--- src/rtl/dac_ramp_bank_if.sv ---
// rtl/dac_ramp_bank_if.sv - register bus between the SPI memory interface and the DAC ramp bank
interface dac_ramp_bank_if #(
    parameter int AWIDTH = 5
) ();
    logic              we;
    logic [AWIDTH-1:0] addr;
    logic [31:0]       wdata;
    logic [31:0]       rdata;

    modport master (output we, output addr, output wdata, input rdata);
    modport slave  (input we, input addr, input wdata, output rdata);
endinterface

--- src/rtl/dac_ramp_bank.sv ---
// rtl/dac_ramp_bank.sv - shadowed DAC channel bank with atomic commit; slew-limited ramp built only with DAC_RAMP_EN
module dac_ramp_bank #(
    parameter int NUM_CH    = 8,
    parameter int DAC_WIDTH = 10,
    parameter int AWIDTH    = 5,
    parameter int DIV_WIDTH = 16
) (
    input  logic                        clk,
    input  logic                        rst,
    dac_ramp_bank_if.slave              bus,
    output logic [NUM_CH*DAC_WIDTH-1:0] dac_out,
    output logic                        busy,
    output logic                        done
);
    localparam logic [AWIDTH-1:0] A_CTRL   = AWIDTH'(NUM_CH);
    localparam logic [AWIDTH-1:0] A_STATUS = AWIDTH'(NUM_CH + 3);

    typedef enum logic {S_IDLE, S_RAMP} state_t;

    state_t               state;
    logic [DAC_WIDTH-1:0] shadow  [NUM_CH];
    logic [DAC_WIDTH-1:0] target  [NUM_CH];
    logic [DAC_WIDTH-1:0] current [NUM_CH];
    logic [NUM_CH-1:0]    settled;
    logic                 ctrl_wr;
    logic                 commit;
    logic [31:0]          rd_next;
    logic                 unused_wdata;

    assign ctrl_wr      = bus.we && (bus.addr == A_CTRL);
    assign commit       = ctrl_wr && bus.wdata[0];
    assign unused_wdata = ^bus.wdata;

    // per-channel settled flags, shared by STATUS and ramp completion
    always_comb begin
        settled = '0;
        for (int k = 0; k < NUM_CH; k++) begin
            settled[k] = (current[k] == target[k]);
        end
    end

    // dac_out is wired straight from the CURRENT flops
    for (genvar g = 0; g < NUM_CH; g++) begin : g_out
        assign dac_out[g*DAC_WIDTH +: DAC_WIDTH] = current[g];
    end

    // shadow registers accept writes in any state
    always_ff @(posedge clk) begin
        if (rst) begin
            for (int k = 0; k < NUM_CH; k++) begin
                shadow[k] <= '0;
            end
        end else begin
            for (int k = 0; k < NUM_CH; k++) begin
                if (bus.we && (bus.addr == AWIDTH'(k))) begin
                    shadow[k] <= bus.wdata[DAC_WIDTH-1:0];
                end
            end
        end
    end

`ifdef DAC_RAMP_EN
    localparam logic [AWIDTH-1:0] A_STEP = AWIDTH'(NUM_CH + 1);
    localparam logic [AWIDTH-1:0] A_DIV  = AWIDTH'(NUM_CH + 2);

    logic                 abort;
    logic                 all_settled;
    logic [DAC_WIDTH-1:0] step;
    logic [DAC_WIDTH-1:0] step_eff;
    logic [DIV_WIDTH-1:0] div;
    logic [DIV_WIDTH-1:0] cnt;
    logic [DAC_WIDTH:0]   dist     [NUM_CH];
    logic [DAC_WIDTH-1:0] next_cur [NUM_CH];

    assign abort       = ctrl_wr && bus.wdata[1];
    assign all_settled = &settled;
    assign step_eff    = (step == '0) ? DAC_WIDTH'(1) : step;

    // one step toward target, clamped to the remaining distance so CURRENT never overshoots
    always_comb begin
        for (int k = 0; k < NUM_CH; k++) begin
            dist[k]     = '0;
            next_cur[k] = current[k];
            if (target[k] > current[k]) begin
                dist[k]     = {1'b0, target[k]} - {1'b0, current[k]};
                next_cur[k] = (dist[k] > {1'b0, step_eff}) ? current[k] + step_eff : target[k];
            end else if (target[k] < current[k]) begin
                dist[k]     = {1'b0, current[k]} - {1'b0, target[k]};
                next_cur[k] = (dist[k] > {1'b0, step_eff}) ? current[k] - step_eff : target[k];
            end
        end
    end

    // STEP/DIV registers and the IDLE/RAMP controller; ABORT outranks COMMIT, COMMIT outranks a tick
    always_ff @(posedge clk) begin
        if (rst) begin
            state <= S_IDLE;
            busy  <= 1'b0;
            done  <= 1'b0;
            step  <= DAC_WIDTH'(1);
            div   <= '0;
            cnt   <= '0;
            for (int k = 0; k < NUM_CH; k++) begin
                target[k]  <= '0;
                current[k] <= '0;
            end
        end else begin
            done <= 1'b0;
            if (bus.we && (bus.addr == A_STEP)) step <= bus.wdata[DAC_WIDTH-1:0];
            if (bus.we && (bus.addr == A_DIV))  div  <= bus.wdata[DIV_WIDTH-1:0];
            case (state)
                S_IDLE: begin
                    if (commit && !abort) begin
                        for (int k = 0; k < NUM_CH; k++) target[k] <= shadow[k];
                        cnt   <= '0;
                        busy  <= 1'b1;
                        state <= S_RAMP;
                    end
                end
                S_RAMP: begin
                    if (abort) begin
                        busy  <= 1'b0;
                        state <= S_IDLE;
                    end else if (commit) begin
                        for (int k = 0; k < NUM_CH; k++) target[k] <= shadow[k];
                        cnt <= '0;
                    end else if (all_settled) begin
                        busy  <= 1'b0;
                        done  <= 1'b1;
                        state <= S_IDLE;
                    end else if (cnt == div) begin
                        cnt <= '0;
                        for (int k = 0; k < NUM_CH; k++) current[k] <= next_cur[k];
                    end else begin
                        cnt <= cnt + DIV_WIDTH'(1);
                    end
                end
                default: state <= S_IDLE;
            endcase
        end
    end
`else
    localparam int unused_div_width = DIV_WIDTH;

    // commit jumps every channel straight to its shadow value; busy lasts one cycle then done pulses
    always_ff @(posedge clk) begin
        if (rst) begin
            state <= S_IDLE;
            busy  <= 1'b0;
            done  <= 1'b0;
            for (int k = 0; k < NUM_CH; k++) begin
                target[k]  <= '0;
                current[k] <= '0;
            end
        end else begin
            done <= 1'b0;
            if (commit) begin
                for (int k = 0; k < NUM_CH; k++) begin
                    target[k]  <= shadow[k];
                    current[k] <= shadow[k];
                end
                busy  <= 1'b1;
                state <= S_RAMP;
            end else if (state == S_RAMP) begin
                busy  <= 1'b0;
                done  <= 1'b1;
                state <= S_IDLE;
            end
        end
    end
`endif

    // read decode; unmapped addresses and CTRL return 0
    always_comb begin
        rd_next = '0;
        for (int k = 0; k < NUM_CH; k++) begin
            if (bus.addr == AWIDTH'(k)) rd_next = 32'(shadow[k]);
        end
`ifdef DAC_RAMP_EN
        if (bus.addr == A_STEP) rd_next = 32'(step);
        if (bus.addr == A_DIV)  rd_next = 32'(div);
`endif
        if (bus.addr == A_STATUS) rd_next = 32'({settled, busy});
    end

    // read data is registered, one cycle behind addr
    always_ff @(posedge clk) begin
        if (rst) bus.rdata <= '0;
        else     bus.rdata <= rd_next;
    end
endmodule
--- src/flat_wrapper.sv ---
// flat-port wrapper written by rule: the top's interface ports become plain ports
module dac_ramp_bank_flat 
#(
    parameter int NUM_CH    = 8,
    parameter int DAC_WIDTH = 10,
    parameter int AWIDTH    = 5,
    parameter int DIV_WIDTH = 16
)
  (clk, rst, dac_out, busy, done, bus_we, bus_addr, bus_wdata, bus_rdata);
  dac_ramp_bank_if #(.AWIDTH(AWIDTH)) bus_i ();
  input  logic clk;
  input  logic rst;
  output logic [NUM_CH*DAC_WIDTH-1:0] dac_out;
  output logic busy;
  output logic done;
  input wire logic [$bits(bus_i.we)-1:0] bus_we;
  input wire logic [$bits(bus_i.addr)-1:0] bus_addr;
  input wire logic [$bits(bus_i.wdata)-1:0] bus_wdata;
  output wire logic [$bits(bus_i.rdata)-1:0] bus_rdata;
  assign bus_i.we = bus_we;
  assign bus_i.addr = bus_addr;
  assign bus_i.wdata = bus_wdata;
  assign bus_rdata = bus_i.rdata;
  dac_ramp_bank #(.NUM_CH(NUM_CH), .DAC_WIDTH(DAC_WIDTH), .AWIDTH(AWIDTH), .DIV_WIDTH(DIV_WIDTH)) u_core (.clk(clk), .rst(rst), .bus(bus_i), .dac_out(dac_out), .busy(busy), .done(done));
endmodule
--- config.mk ---
export PLATFORM = ihp-sg13g2
export DESIGN_NAME = dac_ramp_bank_flat
export DESIGN_NICKNAME = d
export VERILOG_FILES = /design/src/rtl/dac_ramp_bank_if.sv /design/src/rtl/dac_ramp_bank.sv /design/src/flat_wrapper.sv
export SDC_FILE = /design/constraint.sdc
export NUM_CORES = 1
export LEC_CHECK = 0
export ABC_AREA = 1
export CAP_MARGIN = 10
export CORE_MARGIN = 20
export CORE_UTILIZATION = 40
export DETAILED_ROUTE_END_ITERATION = 7
export DONT_BUFFER_PORTS = 1
export SLEW_MARGIN = 20
export SYNTH_ARGS = -nofsm -noshare
export SYNTH_HDL_FRONTEND = slang
export SYNTH_SLANG_ARGS = --single-unit
--- constraint.sdc ---
create_clock -name clk -period 2.8 [get_ports clk]
set_input_delay 0.7 -clock clk [delete_from_list [all_inputs] [get_ports clk]]
set_output_delay 0.7 -clock clk [all_outputs]
set_load 0.02 [all_outputs]
==> out/results.tsv, run 1 <==
stage	metric	value	unit
clock_network	# clock sinks	173	
power_and_ir_drop	Max VDD drop	7727	uV
placed_design	number of port buffers	0	
grt	pin count of the biggest net entering global routing	20	
placed_design	pre-CTS setup slack	0.6133	ns
power_and_ir_drop	Power Internal	5100	uW
power_and_ir_drop	Sw Ratio	0.1553	
clock_network	post-cts resize count	0	
layout	most frequent cells in the layout	192 x nand2_1, 173 x dfrbpq_1, 173 x tiehi	
power_and_ir_drop	Net Switching	938.2	uW
timing	final clock period utilization by the worst path	0.6654	
timing	Slew Viols, Final	0	
synth	cell taking the most area after synthesis	dfrbpq_1	
clock_network	CTS H-tree lvls	5	
timing	Worst-Margin Slew	0.3086	ns
run_status	failing checks	max-fanout violations	
layout	# diodes	0	
routing	wire length on Metal2	15700	um
synth	top-area cell type share of the netlist area	0.6152	
run_status	status	finished with violations	
grt	initial antenna violation count	0	
power_and_ir_drop	sequential power share	0.560	
floorplanning	Core ar.	33620	um^2
floorplanning	Tapcells	0	
min_path	Hold EP	u_core.shadow[0][11]	
min_path	Hold Crit Class	flop to flop	
timing	unrepaired setup endpoints after global routing	no	
power_and_ir_drop	Pleak	1.126	uW
clock_network	clock transition at the registers of the reported paths	0.03	ns
routing	1st-iter DRT viols	257	
clock_network	Setup Buffers After CTS	0	
worst_setup_path	R2R depth	6	
routing	number of detailed-route iterations in the first pass	4	
worst_setup_path	Worst setup EP type	flop	
floorplanning	Std-Cell Rows	48	
timing	slew margin rel.	0.8769	
placed_design	routability cong.	0.5029	
grt	GRT Util Overall	0.08145	
min_path	hold path start	u_core.shadow[0][11]	
synth	Seq/Total Area, Yosys	0.6152	
clock_network	Max clock buf depth	3	
routing	Routed Antenna Nets	0	
power_and_ir_drop	Clk pwr share	0.417	
min_path	Hold Path Cell Cnt	2	
layout	Fill cells	1981	
routing	DRC Markers	0	
grt	GRT Residual Overflow	0	
synth	#FFs+latches synth	173	
clock_network	later-pin clock latency in the skew report	0.37	ns
layout	multi-input logic area	4246	um^2
layout	post-layout util	0.4964	
worst_setup_path	flop2flop setup slack	1.99	ns
routing	vias per cell	5.461	
synth	Avg Cell Area, Syn	16.23	um^2
timing	max-fanout violation count	1	
synth	distinct cell type count after synthesis	20	
synth	Ys Warns	1	
timing	total negative slack	0	ns
routing	DR vias	6029	
layout	sequential cell area	8475	um^2
timing	fmax	0.5367	GHz
power_and_ir_drop	Combinational Power Share	0.022	
clock_network	CTS tree	built	
worst_setup_path	worst path arrival time	2.11	ns
timing	final setup vio count	0	
routing	overall routed net length	30890	um
run	max_cap viols	0	
worst_setup_path	reg2reg start	u_core.shadow[0][33]	
synth	Mapped Area	13780	um^2
routing	wire length per cell	27.98	um
worst_setup_path	terminus of the critical flop-to-flop path	u_core.bus.rdata[3]	
clock_network	CTS buffer count	49	
synth	synth top area cells	dfrbpq_1 62%, o21ai_1 11%, nand2_1 10%	
layout	share of layout cells above drive strength 1	0.05072	
worst_setup_path	worst setup path class	primary input to flop	
floorplanning	total die area	50890	um^2
timing	crit path time final	1.863	ns
routing	Metal4 Routed Length	1189	um
worst_setup_path	startpoint types	primary input	
grt	first-pass GRT wire length	45510	um
clock_network	clk root buf	buf_8	
routing	Metal3 wire len	14000	um
placed_design	Final HPWL DP	24050	um
floorplanning	Initial Utilization	0.4098	
worst_setup_path	CP Data Required Time	3.05	ns
layout	area grow syn2layout	21.12	%
floorplanning	Horiz. Die Dim	225.6	um
power_and_ir_drop	PD cells	361.9	nW/um^2
floorplanning	Die H	225.6	um
layout	NumNets Final	1133	
clock_network	hold_buf cts	0	
layout	commonest non-fill, non-tap cell in the layout	nand2_1	
routing	highest routed layer	Metal5	
floorplanning	io pins	154	
timing	fin worst setup slack	0.9368	ns
timing	clk_skew	0.006559	ns
worst_setup_path	CP Max Fanout	8	
synth	Mapped Cells	849	
grt	vias in the first global route	6101	
timing	Fin. Hold Viols	0	
[worst max path at each step]
stage,from,to,slack (ns)
global placement,bus_addr[4],u_core.target[0][37],0.62
CTS,bus_addr[4],u_core.target[0][30],1.00
detailed placement,bus_addr[4],u_core.target[0][30],0.61
finish,bus_addr[4],u_core.target[0][37],0.94
global route,bus_addr[4],u_core.target[0][31],0.80
floorplan,bus_addr[4],u_core.target[0][10],1.23
[power by group through the flow]
stage / registers (uW) / clock network, uW / logic, uW
final: 3380 / 2520 / 134
after global routing: 3380 / 2650 / 152
after CTS: 3380 / 2550 / 127
after detailed placement: 3410 / 0 / 127
after global placement: 3410 / 0 / 126
after floorplan: 3410 / 0 / 101
[kinds of logic (layout without fill, tap and decap cells)]
group | Yosys count | after routing | share of synthesized area
simple gates | 335 | 335 | 0.1903
other cells | 2 | 195 | 0.001054
compound gates | 179 | 179 | 0.1179
buf+inv | 160 | 222 | 0.07560
flops | 173 | 173 | 0.6152
[sequential cells by signal, indices dropped and copies added, names as in the netlist]
name / count
u_core.done: 1
u_core.bus.rdata: 10
u_core.shadow: 80
u_core.target: 80
u_core.busy: 1
u_core.state: 1
[Yosys cell counts]
library cell and count:
o21ai_1 169, nor2_2 1, tiehi 1, nor3_1 5
nand2_2 2, nand2_1 192, tielo 1, buf_4 6
and2_1 1, dfrbpq_1 173, nor2_1 54, nor2b_1 10
buf_1 39, nand3_1 66, inv_1 102, buf_2 12
nand4_1 1, inv_2 1, a21oi_1 10, nor3_2 3
[metrics by stage]
step | instances | hold slack [ns] | total power (uW) | cell area [um^2]
detailed placement | 1042 | 0.2809 | 3541 | 15110
floorplan | 1042 | 0.2538 | 3510 | 15180
finish | 1104 | 0.2909 | 6040 | 16690
CTS | 1104 | 0.2894 | 6057 | 16690
global route | 1104 | 0.3056 | 6191 | 16690
global placement | 1042 | 0.2771 | 3540 | 15110
[critical path, cell delays in order]
cell     delay [ns]
nor3_2         0.25
nand4_1        0.31
nand2_1        0.12
buf_1          0.24
buf_1          0.19
buf_1          0.20
o21ai_1        0.10
[cell type report]
cell class                 count  area share
inverter                     103     0.03371
sequential                   173      0.5079
clock inverter                13    0.004241
timing repair buffer          57     0.02479
multi-input combinational    514      0.2544
clock buffer                  49     0.09014
tie                          195     0.08481
[routing by layer]
layer   up-vias  track usage
Metal4        2     0.002840
Metal2     2728       0.1980
Metal1     3153            -
Metal5        -            0
Metal3      146       0.1323
Power figures use the tool's default switching activity.
==> run 2, diff against run 1 <==
==> constraint.sdc (replaced) <==
create_clock -name clk -period 1.6 [get_ports clk]
set_input_delay 0.4 -clock clk [delete_from_list [all_inputs] [get_ports clk]]
set_output_delay 0.4 -clock clk [all_outputs]
set_load 0.02 [all_outputs]
==> out/results.tsv, run 2 (synthesized netlist as in run 1, its figures left out) <==
stage	metric	value	unit	change
routing	Metal4 Routed Length	1484	um	+25%
grt	vias in the first global route	6059		-0.69%
layout	share of layout cells above drive strength 1	0.06250		+0.01178
routing	DRC Markers	0		unchanged
timing	Fin. Hold Viols	0		unchanged
grt	initial antenna violation count	0		unchanged
clock_network	CTS tree	built		
floorplanning	total die area	50890	um^2	unchanged
layout	Fill cells	1944		-1.9%
placed_design	number of port buffers	0		unchanged
layout	commonest non-fill, non-tap cell in the layout	nand2_1		
timing	unrepaired setup endpoints after global routing	no		
run_status	failing checks	max-fanout violations		
routing	Metal3 wire len	14250	um	+1.8%
routing	Routed Antenna Nets	0		unchanged
timing	final setup vio count	0		unchanged
clock_network	later-pin clock latency in the skew report	0.38	ns	about the same
floorplanning	Core ar.	33620	um^2	unchanged
run_status	status	finished with violations		
clock_network	clock transition at the registers of the reported paths	0.03	ns	about the same
grt	first-pass GRT wire length	45390	um	-0.27%
grt	pin count of the biggest net entering global routing	20		unchanged
power_and_ir_drop	sequential power share	0.561		about the same
floorplanning	Die H	225.6	um	unchanged
worst_setup_path	Worst setup EP type	flop		
power_and_ir_drop	Clk pwr share	0.416		about the same
power_and_ir_drop	Pleak	1.128	uW	+0.19%
layout	# diodes	0		unchanged
power_and_ir_drop	Max VDD drop	20560	uV	+170%
floorplanning	Std-Cell Rows	48		unchanged
layout	Post-Layout Cell Count	1120		+1.4%
placed_design	pre-CTS setup slack	-0.04102	ns	-0.6543 ns
timing	fin worst setup slack	0.3323	ns	-0.6045 ns
routing	DR vias	6135		+1.8%
placed_design	routability cong.	0.5197		+3.3%
clock_network	CTS H-tree lvls	5		unchanged
layout	most frequent cells in the layout	192 x nand2_1, 173 x dfrbpq_1, 173 x tiehi		
clock_network	# clock sinks	173		unchanged
placed_design	Placed Area	15280	um^2	+1.1%
clock_network	post-cts resize count	0		unchanged
power_and_ir_drop	PD cells	626.0	nW/um^2	+73%
worst_setup_path	worst setup path class	primary input to flop		
layout	Largest regs	u_core.shadow (80), u_core.target (80), u_core.bus.rdata (10)		
grt	GRT Util Overall	0.08173		+0.0002837
floorplanning	Initial Utilization	0.4098		unchanged
placed_design	Final HPWL DP	24320	um	+1.1%
worst_setup_path	CP Data Required Time	1.84	ns	-1.21 ns
clock_network	clk root buf	buf_8		
clock_network	hold_buf cts	0		unchanged
power_and_ir_drop	Sw Ratio	0.1536		-0.001725
routing	1st-iter DRT viols	298		+16%
min_path	Hold Crit Class	primary input to flop		
layout	post-route cell area	16860	um^2	+1.0%
layout	NumNets Final	1149		+1.4%
routing	number of detailed-route iterations in the first pass	5		+1
timing	Min Hold Slack	0.07769	ns	-0.2132 ns
timing	fmax	0.7889	GHz	
timing	final clock period utilization by the worst path	0.7923		
layout	area grow syn2layout	22.35	%	
grt	GRT Residual Overflow	0		unchanged
timing	clk_skew	0.008046	ns	+0.001487 ns
power_and_ir_drop	Net Switching	1621	uW	+73%
clock_network	CTS buffer count	49		unchanged
worst_setup_path	worst path arrival time	1.51	ns	-0.60 ns
routing	vias per cell	5.478		+0.30%
floorplanning	Tapcells	0		unchanged
power_and_ir_drop	Combinational Power Share	0.023		about the same
floorplanning	Horiz. Die Dim	225.6	um	unchanged
worst_setup_path	startpoint types	primary input		
routing	wire length per cell	27.92	um	-0.24%
power_and_ir_drop	Power Internal	8930	uW	+75%
timing	Slew Viols, Final	0		unchanged
routing	overall routed net length	31270	um	+1.2%
run	max_cap viols	0		unchanged
timing	crit path time final	1.268	ns	
placed_design	placed cell count	1058		+1.5%
timing	total negative slack	0	ns	unchanged
worst_setup_path	CP Max Fanout	8		unchanged
timing	max-fanout violation count	1		unchanged
clock_network	Setup Buffers After CTS	0		unchanged
floorplanning	io pins	154		unchanged
clock_network	Max clock buf depth	3		unchanged
timing	Worst-Margin Slew	0.3319	ns	+0.02334 ns
timing	slew margin rel.	0.8676		-0.009308
routing	wire length on Metal2	15530	um	-1.1%
-- run 2: cell count changes in the layout (fill, tap and decap cells not counted) --
cell   before  now
buf_2       0    9
buf_4       0    5
buf_1      57   59
-- run 2: critical path, stage by stage --
cell and delay, ns:
nor2b_1 0.10, nand4_1 0.22, nand2_1 0.23, inv_1 0.25, buf_1 0.19, nand2_1 0.06, o21ai_1 0.06
-- run 2: final cells by class --
cell class                 instances  area, um^2  share of cell area
clock buffer                      49        1504             0.08924
clock inverter                    13       70.76            0.004198
inverter                         103       562.5             0.03337
multi-input combinational        514        4246              0.2519
sequential                       173        8475              0.5028
tie                              195        1415             0.08396
timing repair buffer              73       582.4             0.03455
-- run 2: per-layer routing --
layer   vias to the layer above  GRT usage  part of all wire
Metal2                     2769     0.1961              0.50
Metal1                     3185          -                 -
Metal5                        -          0                 0
Metal3                      181     0.1340              0.46
Metal4                        0   0.003787             0.047
-- run 2: path summary, 6_finish.rpt --
kind,start,to,slack (ns),cells after the start
worst max register to register,u_core.shadow[0][3],u_core.bus.rdata[3],0.76,5
worst min-delay path,rst,u_core.busy,0.08,1
worst max-delay path,bus_addr[3],u_core.target[1][7],0.33,7
worst min register to register,u_core.shadow[0][15],u_core.shadow[0][15],0.29,2
-- run 2: metrics by stage --
stage / total power, uW / utilization
2_1_floorplan: 6142 / -
3_3_place_gp: 6200 / 0.4546
3_5_place_dp: 6203 / 0.4546
4_1_cts: 10600 / 0.5014
5_1_grt: 10830 / 0.5014
6_report: 10550 / 0.5014
-- run 2: power by group through the flow --
stage / combinational (uW) / clock [uW] / sequential [uW]
2_1_floorplan: 177 / 0 / 5960
3_5_place_dp: 227 / 0 / 5980
3_3_place_gp: 225 / 0 / 5970
4_1_cts: 228 / 4440 / 5920
5_1_grt: 270 / 4640 / 5920
6_report: 240 / 4390 / 5920
==> run 3, diff against run 2 <==
==> constraint.sdc (replaced) <==
create_clock -name clk -period 1.2 [get_ports clk]
set_input_delay 0.3 -clock clk [delete_from_list [all_inputs] [get_ports clk]]
set_output_delay 0.3 -clock clk [all_outputs]
set_load 0.02 [all_outputs]
==> out/results.tsv, run 3 (synthesized netlist as in run 1, its figures left out) <==
stage	metric	value	unit	change
clock_network	# clock sinks	173		unchanged
worst_setup_path	reg2reg start	u_core.shadow[0][68]		
power_and_ir_drop	Combinational Power Share	0.026		+0.003
power_and_ir_drop	sequential power share	0.559		-0.002
worst_setup_path	CP top delay family	buffers and inverters		
grt	vias in the first global route	6190		+2.2%
clock_network	CTS H-tree lvls	5		unchanged
worst_setup_path	critical path cell sequence	nor3_2 -> buf_1 -> nand2_1 -> nor2_1 -> inv_1 -> buf_1 -> o21ai_1		
worst_setup_path	CP max stage cell	buf_1		
worst_setup_path	startpoint types	primary input		
floorplanning	Core ar.	33620	um^2	unchanged
routing	DRC Markers	0		unchanged
routing	DR vias	6151		+0.26%
clock_network	CTS buffer count	49		unchanged
grt	GRT Util Overall	0.08255		+0.0008132
placed_design	Final HPWL DP	24830	um	+2.1%
run_status	status	finished with violations		
grt	GRT Residual Overflow	0		unchanged
routing	1st-iter DRT viols	287		-3.7%
routing	overall routed net length	31570	um	+0.97%
run_status	failing checks	max-fanout violations		
timing	slew margin rel.	0.8811		+0.01351
floorplanning	Initial Utilization	0.4098		unchanged
min_path	Hold Crit Class	primary input to flop		
run	max_cap viols	0		unchanged
worst_setup_path	Crit. Startpoint	bus_addr[4]		
worst_setup_path	worst setup path class	primary input to flop		
floorplanning	total die area	50890	um^2	unchanged
clock_network	later-pin clock latency in the skew report	0.38	ns	about the same
routing	wire length per cell	27.62	um	-1.1%
worst_setup_path	Worst setup EP type	flop		
worst_setup_path	most used cell, CP	buf_1		
routing	wire length on Metal2	15970	um	+2.8%
floorplanning	Tapcells	0		unchanged
floorplanning	io pins	154		unchanged
layout	area grow syn2layout	25.52	%	
routing	Metal3 wire len	14230	um	about the same
routing	number of detailed-route iterations in the first pass	4		-1
layout	NumNets Final	1172		+2.0%
power_and_ir_drop	Tot Pwr	14120	uW	+34%
layout	# diodes	0		unchanged
worst_setup_path	max incr delay on CP	0.21	ns	-0.04 ns
floorplanning	Horiz. Die Dim	225.6	um	unchanged
floorplanning	Std-Cell Rows	48		unchanged
layout	most frequent cells in the layout	192 x nand2_1, 173 x dfrbpq_1, 173 x tiehi		
clock_network	hold_buf cts	2		+2
placed_design	number of port buffers	0		unchanged
layout	commonest non-fill, non-tap cell in the layout	nand2_1		
worst_setup_path	worst path arrival time	1.20	ns	-0.31 ns
placed_design	routability cong.	0.5044		-2.9%
power_and_ir_drop	Sw Ratio	0.1536		about the same
timing	Fin. Hold Viols	0		unchanged
timing	Slew Viols, Final	0		unchanged
power_and_ir_drop	PD cells	816.5	nW/um^2	+30%
worst_setup_path	Critical path buffers and inverters	3		+1
clock_network	clk root buf	buf_8		
min_path	hold path start	rst		
routing	Metal4 Routed Length	1360	um	-8.4%
timing	clk_skew	0.01133	ns	+0.003284 ns
timing	unrepaired setup endpoints after global routing	no		
clock_network	post-cts resize count	0		unchanged
worst_setup_path	CP Data Required Time	1.43	ns	-0.41 ns
routing	vias per cell	5.381		-1.8%
layout	share of layout cells above drive strength 1	0.09624		+0.03374
clock_network	clock transition at the registers of the reported paths	0.03	ns	about the same
floorplanning	Die H	225.6	um	unchanged
grt	initial antenna violation count	0		unchanged
worst_setup_path	CP Max Fanout	8		unchanged
grt	first-pass GRT wire length	46370	um	+2.2%
timing	max-fanout violation count	1		unchanged
layout	post-layout util	0.5144		+0.01301
power_and_ir_drop	Max VDD drop	31780	uV	+55%
power_and_ir_drop	Clk pwr share	0.414		-0.002
timing	crit path time final	0.9739	ns	
timing	final clock period utilization by the worst path	0.8116		
timing	Worst-Margin Slew	0.2980	ns	-0.03387 ns
power_and_ir_drop	Power Internal	11950	uW	+34%
timing	fmax	1.027	GHz	
power_and_ir_drop	Net Switching	2168	uW	+34%
timing	final setup vio count	0		unchanged
clock_network	Max clock buf depth	3		unchanged
clock_network	CTS tree	built		
power_and_ir_drop	Pleak	1.107	uW	-1.9%
clock_network	Setup Buffers After CTS	0		unchanged
routing	Routed Antenna Nets	0		unchanged
grt	pin count of the biggest net entering global routing	18		-10%
layout	Largest regs	u_core.shadow (80), u_core.target (80), u_core.bus.rdata (10)		
==> run 3: changes by cell type in the layout (fill, tap and decap cells not counted) <==
cell           change
buf_1             -20
buf_2             +22
buf_4             +10
buf_8              +8
dlygate4sd3_1      +3
==> run 3: power groups by stage <==
stage	clock network [uW]	registers [uW]	logic (uW)
3_5_place_dp	0	7970	347
5_1_grt	6170	7900	416
2_1_floorplan	0	7950	236
4_1_cts	5920	7900	354
6_report	5850	7900	373
3_3_place_gp	0	7970	344
==> run 3: worst paths after layout <==
check / end / slack [ns] / depth (start not counted)
max: u_core.shadow[0][2] / 0.23 / 7
min: u_core.bus.rdata[1] / 0.003 / 1
max reg2reg: u_core.bus.rdata[8] / 0.40 / 4
min reg2reg: u_core.shadow[0][12] / 0.29 / 2
==> run 3: cell type report <==
class | instances | area, um^2
inverter | 103 | 562.5
timing repair buffer | 96 | 1020
tie | 195 | 1415
clock buffer | 49 | 1504
multi-input combinational | 514 | 4246
sequential | 173 | 8475
fill | 1923 | 16320
clock inverter | 13 | 70.76
==> run 3: through the flow <==
stage               setup slack, ns  TNS (ns)  area (um^2)  hold WS (ns)  cells
floorplan                   0.02998         0        15180        0.2538   1042
global placement           -0.05587    -2.928        15670        0.2764   1078
detailed placement          -0.1201    -5.769        15670        0.2807   1078
CTS                          0.2054         0        17280      0.003157   1142
global route                 0.1683         0        17290      0.004193   1143
finish                       0.2261         0        17290      0.003231   1143
==> run 3: per-layer routing <==
| metal | part of all wire | up-vias | track usage |
|---|---|---|---|
| Metal1 | - | 3241 | - |
| Metal2 | 0.51 | 2757 | 0.1997 |
| Metal3 | 0.45 | 153 | 0.1351 |
| Metal5 | 0 | - | 0 |
| Metal4 | 0.043 | 0 | 0.002496 |
==> run 3: worst register-to-register path, stage delays in order (launching register included) <==
cell      delay (ns)
dfrbpq_1        0.20
nand3_1         0.13
o21ai_1         0.09
nor2_1          0.08
a21oi_1         0.15
